`src/rtl/dual_rail_pkg.sv`:
```
// Shared types and sizing constants for the dual-rail sweep checker.
package dual_rail_pkg;

    typedef enum logic [1:0] {
        IDLE = 2'd0,
        RUN  = 2'd1,
        DONE = 2'd2
    } state_t;

    localparam int NUM_VECTORS = 16;
    localparam int IDX_W       = 4;
    localparam int CNT_W       = 8;

endpackage

```
`src/rtl/dual_rail_sweep_checker_hold_timer.sv`:
```
// Per-vector hold counter: counts 0..HOLD_CYCLES-1 while enabled and flags
// the final cycle of the hold, which is the sample cycle.
module hold_timer
    import dual_rail_pkg::*;
#(
    parameter int HOLD_CYCLES = 20
) (
    input  logic clk,
    input  logic rst,
    input  logic clear,
    input  logic enable,
    output logic last
);

    logic [CNT_W-1:0] cnt_reg;

    assign last = (cnt_reg == CNT_W'(HOLD_CYCLES - 1));

    // Wrap to zero after the sample cycle so the next vector starts a fresh hold.
    always_ff @(posedge clk or posedge rst) begin
        if (rst) begin
            cnt_reg <= '0;
        end else if (clear) begin
            cnt_reg <= '0;
        end else if (enable) begin
            cnt_reg <= last ? '0 : cnt_reg + CNT_W'(1);
        end
    end

endmodule

```
`config.mk`:
```
export PLATFORM = ihp-sg13g2
export DESIGN_NAME = hold_timer
export DESIGN_NICKNAME = d
export VERILOG_FILES = /design/src/rtl/dual_rail_pkg.sv /design/src/rtl/dual_rail_sweep_checker_hold_timer.sv
export SDC_FILE = /design/constraint.sdc
export NUM_CORES = 1
export LEC_CHECK = 0
export ABC_AREA = 1
export BUFFER_PORTS_ARGS = -buffer_cell sg13g2_buf_2
export CELL_PAD_IN_SITES_DETAIL_PLACEMENT = 2
export CELL_PAD_IN_SITES_GLOBAL_PLACEMENT = 2
export CORE_AREA = 24 24 87 90
export CTS_CLUSTER_SIZE = 4
export DETAILED_ROUTE_END_ITERATION = 8
export DIE_AREA = 0 0 111 114
export MAX_ROUTING_LAYER = Metal4
export PLACE_DENSITY_LB_ADDON = 0.2
export SLEW_MARGIN = 20
export SYNTH_ARGS = -nofsm -noshare
export SYNTH_HDL_FRONTEND = slang
export SYNTH_SLANG_ARGS = --single-unit
```
`constraint.sdc`:
```
create_clock -name clk -period 1.01 [get_ports clk]
set_input_delay 0.2525 -clock clk [delete_from_list [all_inputs] [get_ports clk]]
set_output_delay 0.2525 -clock clk [all_outputs]
set_load 0.01 [all_outputs]
```
=== Word-level counts from Yosys, hierarchy flattened ===
Cells that the tools add are included.

* Add/sub/neg operators: 1
* Equality and inequality tests: 1
* Multiplexer cells: 3
* Reduce and logical (&&, ||, !) cells: 1

{| class="wikitable"
|+ Operator list
! cell !! count
|-
| $mux 8 || 3
|-
| $add 8x1->8 const B || 1
|-
| $eq 8x5->1 const B || 1
|-
| $reduce_bool 2->1 || 1
|}

* Flip-flop bits (word level): 8
* Bits of input ports: 4
* Logic and storage cells: 7

=== Depth between registers and ports, before layout ===
Gate-level depths: netlist of run 1.

* Word-level depth: 4
* Mapped depth: 6
* Gate-level depth less buffers: 6

=== Least setup slack after synthesis of run 1 ===
Ideal clock, no wire load.

* Kind: input port to flip-flop
* Start point: in clear
* End point: reg cnt_reg[7]
* Setup time: 119 ps
* Arrival time: 700 ps
* Required time: 891 ps
* Path slack: 191 ps
* Stages: 5
* Path buffers: 0
* Cell sequence: nor2_1 > nor3_2 > nand3_1 > nand2_1 > nor2b_2

* Word-level cells in the longest chain between the ends: 1

{| class="wikitable"
|+ Ends and longest elaborated chain
! element !! line !! source
|-
| from (decl) || dual_rail_sweep_checker_hold_timer.sv:10 || <nowiki>input logic clear,</nowiki>
|-
| $mux 8 or $reduce_bool 2->1 (tied branches) || - ||
|-
| to (signal assigned) || dual_rail_sweep_checker_hold_timer.sv:26 || <nowiki>cnt_reg <= last ? '0 : cnt_reg + CNT_W'(1);</nowiki>
|-
| to (decl) || dual_rail_sweep_checker_hold_timer.sv:15 || <nowiki>logic [CNT_W-1:0] cnt_reg;</nowiki>
|}

Several ways; a longest one is shown, not always the timed one.
A chain may end at the register's enable or synchronous reset.

=== Final worst setup path of run 1 ===
* Start point: reg cnt_reg[6]
* End point: out last

* Word-level cells in the longest chain between the ends: 1

{| class="wikitable"
|+ Ends and longest elaborated chain
! element !! line !! source
|-
| $eq 8x5->1 || dual_rail_sweep_checker_hold_timer.sv:17 || <nowiki>assign last = (cnt_reg == CNT_W'(HOLD_CYCLES - 1));</nowiki>
|-
| to (decl) || dual_rail_sweep_checker_hold_timer.sv:12 || <nowiki>output logic last</nowiki>
|}

No other way between the ends.

==> results of run 1 <==
per-stage QoR:
| step | area [um^2] | TNS, ns | util [%] | std cells | power (mW) |
|---|---|---|---|---|---|
| final | 983 | 0 | 25.9 | 75 | 0.608 |
| after global routing | 983 | -0.0935 | 25.9 | 75 | 0.637 |
| after CTS | 931 | 0 | 24.5 | 68 | 0.613 |
| after detailed placement | 869 | 0 | 22.9 | 63 | 0.483 |
| after global placement | 869 | 0 | 22.9 | 63 | 0.483 |
| after floorplan | 757 | 0 | - | 51 | 0.463 |
cells by family after synthesis:
| group | Yosys count |
|---|---|
| flip-flops | 8 |
| buffers and inverters | 7 |
| AND/OR/NAND/NOR | 28 |
| XOR/XNOR | 1 |
| AO/OA/AOI/OAI | 7 |
layer usage:
layer	wire (um)	track usage, %
Metal4	2	0
Metal2	1040	5.36
Metal5	0	-
Metal3	683	3.01
cell usage after synthesis (2+ instances only):
library cell  n
a21oi_1       4
dfrbpq_1      8
inv_1         7
nand2_1       7
nand3_1       4
nor2_1        7
nor3_1        5
o21ai_1       2
timing repair:
action,4_1_cts,5_1_grt
setup buffers,2,7
gates cloned,0,0
setup endpoints to repair,1,4
pin swaps,1,5
gates resized for setup,6,1
cell type report:
cell class	instances	share of cell area, %
inverters	7	3.87
multi-input cells	36	34.7
flip-flops and latches	8	40.6
clock buffers	3	2.77
repair buffers	21	18.1
worst reg2reg max path, delay by kind of cell (launching register included):
family | cells | stage delay [ns]
flip-flops | 1 | 0.21
AND/OR/NAND/NOR | 5 | 0.63
how the worst max path moves through the flow:
stage                           from    endpoint
after global routing      cnt_reg[6]        last
after floorplan                clear  cnt_reg[7]
after CTS                 cnt_reg[7]        last
final                     cnt_reg[6]        last
after detailed placement       clear  cnt_reg[7]
after global placement         clear  cnt_reg[7]
power groups by stage:
stage          clock network (mW)  registers (mW)  logic, mW
5_1_grt                     0.154           0.442     0.0409
3_3_place_gp                    0           0.447     0.0355
4_1_cts                     0.135           0.442     0.0361
3_5_place_dp                    0           0.447     0.0355
6_report                    0.129           0.443     0.0358
2_1_floorplan                   0           0.447     0.0160
==> out/metrics.cfg, run 1 <==
[global_routing]
grt_usage_pct = 2.81
antenna_found_initial = 0
grt_pass1_wl_um = 2640
overflow = 0
grt_max_degree = 9
first_global_vias = 432

[run_status]
outcome = finished clean

[critical_path]
slowest_delay_ns = 0.20
reg2reg_slack_ns = 0.05
regToRegEndpoint = cnt_reg[7]
worstSetupPathType = reg2out
crit_path_max_fanout = 2
worstSetupStartpointType = flop
crit_chain = nor2_2, nand3_1, nor3_2, buf_2
arrival_ns = 0.73
required_ns = 0.76
cp.depth = 4
crit_slowest_cell = dfrbpq_2
timing.critical_path.buf_inv = 1
worst_setup_path_end_kind = primary output
cp_top_family = simple AND/OR/NAND/NOR gates
r2r-start = cnt_reg[1]
reg2regPathDepth = 5

[layout]
fillers = 292
drive_above_1_share_pct = 24.0
register_area_um2 = 399
final_cell_mix = 15 x buf_1, 8 x buf_2, 7 x inv_1, 6 x nor2_1, 6 x nand2_1
area_growth_pct = 30.0
largest_register_ffs = 8
final_common_cell = buf_1
n_antenna_cell = 0
final_nets = 81
multi_input_area_um2 = 341

[yosys]
synthSimpleGateAreaFrac_pct = 32.4
synth_cells = 51
synth.area.mux_share_pct = 0
synthTopCellsByArea = dfrbpq_1 52%, nand2_1 6.7%, nor2_1 6.7%
ys_seq_area_share_pct = 51.8
synth_xor_area_share_pct = 1.92
netlist_area_um2 = 757
synth_area_leader_cell = dfrbpq_1
synth_seq_cells = 8
synthFlopType = dfrbpq_1
syn_nets = 55
synth_comb_area_leader = simple AND/OR/NAND/NOR gates
ys_types = 15
syn_avg_cell_area_um2 = 14.8
ys.warnings.count = 1
synth_top_area_share_pct = 51.8
synth-compound-area-share_pct = 8.87

[clock_network]
cts.sinks = 8
cts.path.max_buffers = 2
cts_root_buf = buf_2
cts_tree = done
insertion_delay_ns = 0.16
clk_pin_slew_ns = 0.05
cts_hold_buf = 0
cts_buffers = 3
htree_levels = 1

[timing]
relSlewSlack_pct = 90.7
min_period_over_period_pct = 97.5
worst_pin_slew_ns = 0.233
setup_viol = 0
hold_violations = 0
slew_viol_final = 0
fin_ws_ns = 0.0257
finClkSkew_ns = 0.00545
timing.hold.ws_ns = 0.305
fmax_mhz = 1020
grt_setup_unrepaired = true
drv_fanout = 0
period_minus_slack_ns = 0.984

[routing]
drtPass1Iterations = 3
wl_per_cell_um = 22.9
viasPerCell = 5.36
drtIter0Drc = 22
drc_errors = 0
vias = 402
postRouteWirelength_um = 1720
drtAntennaViolNets = 0

[die]
fp.dieW_um = 111
initial_core_util_pct = 19.9
dieArea_um2 = 12700
core-area_um2 = 3800
num_rows = 16
die_h_um = 114
pin_count = 5
tap_cells = 0

[pwr]
p_per_area_nw_per_um2 = 619
p_int_uw = 511
p_sw_uw = 97.4
pwr-share-comb_pct = 5.9
p_sw_share_pct = 16.0
p_seq_share_pct = 72.8
leakage_nw = 176
ir_worst_vdd_mv = 2.81
clkPwrFrac_pct = 21.3

[placed_design]
numPortBuffers = 4
post-place-ws_ns = 0.0317
dp_hpwl_um = 1210
place.gp.congestion = 0.560

[hold_path]
hold_depth = 2
hp-class = reg2reg
worstHoldEndpoint = cnt_reg[3]
hp-start = cnt_reg[3]

[run]
max-cap-violations = 0

Power figures use the tool's default switching activity.
==> inputs of run 2 (changes only) <==
- BUFFER_PORTS_ARGS: -buffer_cell sg13g2_buf_2 -> -buffer_cell sg13g2_buf_1
==> run 2 against run 1 <==
Global-route usage rose by 0.29 points. Via count fell by 2.7%. Wire length rose by 0.58%. Register-to-register slack about the same. Design area decreased by 4.2%. Clock power is 7% higher. Combinational power about the same. Critical path type unchanged. Largest power group unchanged.
==> out/metrics.cfg, run 2 (synthesis results as in run 1) <==
[routing]
dr_wl_metal4_um = 0  ; -100%
drtIter0Drc = 13  ; -41%
drtPass1Iterations = 4  ; +1
wl_metal2_um = 1090  ; +5.7%
wl_metal3_um = 636  ; -6.9%
drc_errors = 0  ; unchanged
viasPerCell = 5.51  ; +2.7%
vias = 391  ; -2.7%
postRouteWirelength_um = 1730  ; +0.58%
drtAntennaViolNets = 0  ; unchanged
wl_per_cell_um = 24.4  ; +6.2%

[layout]
n_antenna_cell = 0  ; unchanged
area_growth_pct = 24.5
final_nets = 77  ; -4.9%
drive_above_1_share_pct = 23.9  ; -0.056 points
post-route-util_pct = 24.8  ; -1.1 points
final_cell_mix = 16 x buf_1, 6 x inv_1, 6 x nand2_1, 5 x dfrbpq_2
final_common_cell = buf_1
largest_register_ffs = 8  ; unchanged
final_cells = 71  ; -5.3%
postLayoutCellArea_um2 = 942  ; -4.2%

[critical_path]
worstSetupPathType = reg2out
worst_setup_path_end_kind = primary output
timing.critical_path.buf_inv = 1  ; unchanged
crit_chain = nor2_2, nand3_1, nor3_2, buf_2
cp_top_family = simple AND/OR/NAND/NOR gates
worstSetupStartpointType = flop
crit_path_max_fanout = 2  ; unchanged
required_ns = 0.76  ; about the same
arrival_ns = 0.74  ; about the same
crit_slowest_cell = dfrbpq_2
slowest_delay_ns = 0.20  ; about the same

[clock_network]
cts_hold_buf = 0  ; unchanged
cts_tree = done
cts.sinks = 8  ; unchanged
clk_pin_slew_ns = 0.05  ; about the same
htree_levels = 1  ; unchanged
cts_root_buf = buf_2
cts_buffers = 3  ; unchanged
cts.path.max_buffers = 2  ; unchanged
insertion_delay_ns = 0.16  ; about the same

[die]
tap_cells = 0  ; unchanged
die_h_um = 114  ; unchanged
initial_core_util_pct = 19.9  ; unchanged
dieArea_um2 = 12700  ; unchanged
num_rows = 16  ; unchanged
pin_count = 5  ; unchanged
fp.dieW_um = 111  ; unchanged
core-area_um2 = 3800  ; unchanged

[global_routing]
grt_max_degree = 9  ; unchanged
grt_pass1_wl_um = 2940  ; +11%
grt_usage_pct = 3.10  ; +0.29 points
antenna_found_initial = 0  ; unchanged
overflow = 0  ; unchanged
first_global_vias = 447  ; +3.5%

[placed_design]
numPortBuffers = 4  ; unchanged
place.gp.congestion = 0.560  ; about the same
dpl_cell_area_um2 = 829  ; -4.6%
dp_hpwl_um = 1210  ; -0.31%
place_inst = 61  ; -3.2%
post-place-ws_ns = 0.0395  ; +0.00784 ns

[pwr]
p_total_uw = 617  ; +1.5%
p_per_area_nw_per_um2 = 655  ; +5.9%
leakage_nw = 178  ; +1.2%
ir_worst_vdd_mv = 1.90  ; -33%

[run_status]
outcome = finished clean

[timing]
worst_pin_slew_ns = 0.262  ; +0.0289 ns
finClkSkew_ns = 0.00390  ; -0.00155 ns
period_minus_slack_ns = 0.988  ; +0.00373 ns
drv_fanout = 0  ; unchanged
fmax_mhz = 1010  ; -0.38%
setup_tns_ns = 0  ; unchanged
setup_viol = 0  ; unchanged
timing.hold.ws_ns = 0.307  ; +0.00279 ns
hold_violations = 0  ; unchanged
slew_viol_final = 0  ; unchanged
grt_setup_unrepaired = true
min_period_over_period_pct = 97.8  ; +0.37 points
relSlewSlack_pct = 89.6  ; -1.2 points
fin_ws_ns = 0.0220  ; -0.00373 ns

[hold_path]
hp-class = reg2reg

[run]
max-cap-violations = 0  ; unchanged

==> run 2: cell count changes in the layout (fill, tap and decap cells not counted) <==
cell      previous run  this run
inv_1                7         6
buf_2                8         4
nor2_1               6         4
dfrbpq_1             4         3
nor2_2               1         3
buf_1               15        16
buf_8                1         0
dfrbpq_2             4         5
inv_2                0         1
==> run 2: final cells by class <==
type,instances,area [um^2]
multi-input combinational,36,348
timing repair buffer,17,125
sequential,8,401
clock buffer,3,27.2
fill,287,2860
inverter,7,39.9
==> run 2: power breakdown <==
group / switching, mW / internal (mW)
Clock: 0.0788 / 0.0591
Combinational: 0.0231 / 0.0127
Sequential: 0.00516 / 0.438
==> run 2: timing repair <==
| item | 4_1_cts | 5_1_grt |
|---|---|---|
| gates resized for setup | 5 | 7 |
| pin swaps | 2 | 7 |
| endpoints found under the setup margin | 1 | 6 |
| setup buffers | 5 | 3 |
==> run 2: metal layers <==
layer   part of all wire (%)  track usage, %
Metal2                    63            6.36
Metal3                    37            2.98
Metal4                     0               0
Metal5                     0               -
==> run 2: path summary, 6_finish.rpt <==
path,from,end,slack [ns],depth (start not counted)
setup / recovery,cnt_reg[6],last,0.02,4
hold / removal,cnt_reg[3],cnt_reg[3],0.31,2
setup reg to reg,cnt_reg[1],cnt_reg[7],0.06,5
hold reg to reg,cnt_reg[3],cnt_reg[3],0.31,2
max in group asynchronous,rst,cnt_reg[6],0.47,2
min in group asynchronous,rst,cnt_reg[1],0.51,2
==> run 2: worst register-to-register path, stage delays in order (launching register included) <==
cell and delay (ns):
dfrbpq_2 0.22, nand3_1 0.12, nor3_2 0.20, nand3_1 0.14, nand2_1 0.05, nor2b_2 0.09
==> inputs of run 3 (changes only) <==
- SETUP_SLACK_MARGIN: default -> 0.4
==> run 3 against run 2 <==
Core utilization rose by 2.8 points. Hold slack improved by 0.015 ns. Critical path depth did not move. Count of clock-buffer cells in the layout did not move. Non-clock buffer count rose by 3. Die area did not move. Combinational power rose by 60%. Critical endpoint unchanged. Largest power group unchanged.
==> out/metrics.cfg, run 3 (synthesis results as in run 1) <==
[timing]
fmax_mhz = 1050  ; +4.0%
finClkSkew_ns = 0.00160  ; -0.00230 ns
timing.hold.ws_ns = 0.322  ; +0.0149 ns
drv_fanout = 0  ; unchanged
min_period_over_period_pct = 94.0  ; -3.8 points
period_minus_slack_ns = 0.950  ; -0.0382 ns
grt_setup_unrepaired = true
worst_pin_slew_ns = 0.254  ; -0.00723 ns
relSlewSlack_pct = 89.9  ; +0.29 points
slew_viol_final = 0  ; unchanged
setup_viol = 0  ; unchanged
hold_violations = 0  ; unchanged

[critical_path]
crit_path_max_fanout = 2  ; unchanged
worst_setup_path_end_kind = primary output
worstSetupStartpointType = flop
crit_slowest_cell = dfrbpq_2
worstSetupPathType = reg2out
required_ns = 0.76  ; about the same
arrival_ns = 0.70  ; -0.04 ns
slowest_delay_ns = 0.20  ; about the same
crit_chain = nor2_2, nand3_1, nor3_2, buf_2

[layout]
area_growth_pct = 38.6
final_common_cell = buf_1
fillers = 284  ; -1.0%
n_antenna_cell = 0  ; unchanged
post-route-util_pct = 27.6  ; +2.8 points
register_area_um2 = 403  ; +0.45%
drive_above_1_share_pct = 47.3  ; +23 points
multi_input_area_um2 = 406  ; +17%
largest_register_ffs = 8  ; unchanged
final_nets = 80  ; +3.9%
final_cell_mix = 13 x buf_1, 9 x buf_2, 7 x nor2_2

[pwr]
leakage_nw = 172  ; -2.9%
ir_worst_vdd_mv = 2.99  ; +58%
p_per_area_nw_per_um2 = 604  ; -7.8%

[global_routing]
overflow = 0  ; unchanged
first_global_vias = 462  ; +3.4%
grt_max_degree = 9  ; unchanged
grt_pass1_wl_um = 2780  ; -5.4%
antenna_found_initial = 0  ; unchanged
grt_usage_pct = 2.93  ; -0.17 points

[die]
dieArea_um2 = 12700  ; unchanged
fp.dieW_um = 111  ; unchanged
pin_count = 5  ; unchanged
num_rows = 16  ; unchanged
core-area_um2 = 3800  ; unchanged
initial_core_util_pct = 19.9  ; unchanged
tap_cells = 0  ; unchanged
die_h_um = 114  ; unchanged

[routing]
wl_metal3_um = 776  ; +22%
viasPerCell = 5.70  ; +3.6%
wl_per_cell_um = 25.1  ; +2.9%
drc_errors = 0  ; unchanged
postRouteWirelength_um = 1860  ; +7.2%
dr_wl_metal4_um = 48  ; +48 um
drtPass1Iterations = 3  ; -1
wl_metal2_um = 1030  ; -5.8%
drtAntennaViolNets = 0  ; unchanged
drtIter0Drc = 19  ; +6
vias = 422  ; +7.9%

[clock_network]
insertion_delay_ns = 0.16  ; about the same
cts_tree = done
cts_root_buf = buf_2
cts_buffers = 3  ; unchanged
cts.sinks = 8  ; unchanged
clk_pin_slew_ns = 0.05  ; about the same
cts.path.max_buffers = 2  ; unchanged
htree_levels = 1  ; unchanged
cts_hold_buf = 0  ; unchanged

[placed_design]
numPortBuffers = 4  ; unchanged
dp_hpwl_um = 1170  ; -3.1%
place.gp.congestion = 0.582  ; +3.9%

[hold_path]
hp-class = reg2reg

[run_status]
outcome = finished clean

[run]
max-cap-violations = 0  ; unchanged

-- run 3: cell types whose count changed in the layout (fill, tap and decap cells not counted), sizes merged --
cell and change:
buf +3
-- run 3: per-layer routing --
layer / part of all wire (%) / vias to the layer above / global-route usage, %
Metal1: - / 220 / -
Metal2: 56 / 194 / 5.24
Metal3: 42 / 8 / 3.27
Metal4: 2.6 / 0 / 0.154
Metal5: 0 / - / -
-- run 3: worst max-delay path: cells and delay by family (launching register included) --
kind / cells / cell delay (ns)
buf+inv: 1 / 0.11
flops: 1 / 0.20
simple gates: 3 / 0.24
-- run 3: worst paths after layout --
check	cells after the start	start	endpoint	slack (ns)
setup / recovery	4	cnt_reg[6]	last	0.06
hold / removal	2	cnt_reg[3]	cnt_reg[3]	0.32
setup reg to reg	9	cnt_reg[6]	cnt_reg[4]	0.11
hold reg to reg	2	cnt_reg[3]	cnt_reg[3]	0.32
max in group asynchronous	2	rst	cnt_reg[2]	0.48
min in group asynchronous	2	rst	cnt_reg[7]	0.51
-- run 3: layout make-up --
type                    count  area share [%]
multi-input cells          36            38.8
flip-flops and latches      8            38.4
repair buffers             20            16.4
inverters                   7            3.81
clock buffers               3            2.60
-- run 3: timing repair --
item                                    in CTS  in global routing
pin swaps                                    5                  2
setup buffers                                8                  5
gates resized for setup                      8                 16
endpoints found under the setup margin       8                  9
-- run 3: power by group --
part / total (mW) / switching, mW / internal (mW)
sequential: 0.445 / 0.00605 / 0.439
combinational: 0.0572 / 0.0305 / 0.0267
clock: 0.131 / 0.0724 / 0.0589
-- run 3: stage by stage --
stage / setup slack, ns / setup TNS [ns] / instance area, um^2 / total power, mW / std cells
after floorplan: 0.218 / 0 / 778 / 0.466 / 51
after global placement: 0.0439 / 0 / 829 / 0.480 / 58
after detailed placement: 0.0456 / 0 / 829 / 0.480 / 58
after CTS: 0.0457 / 0 / 934 / 0.619 / 69
after global routing: -0.0182 / -0.0182 / 1050 / 0.661 / 74
final: 0.0602 / 0 / 1050 / 0.634 / 74
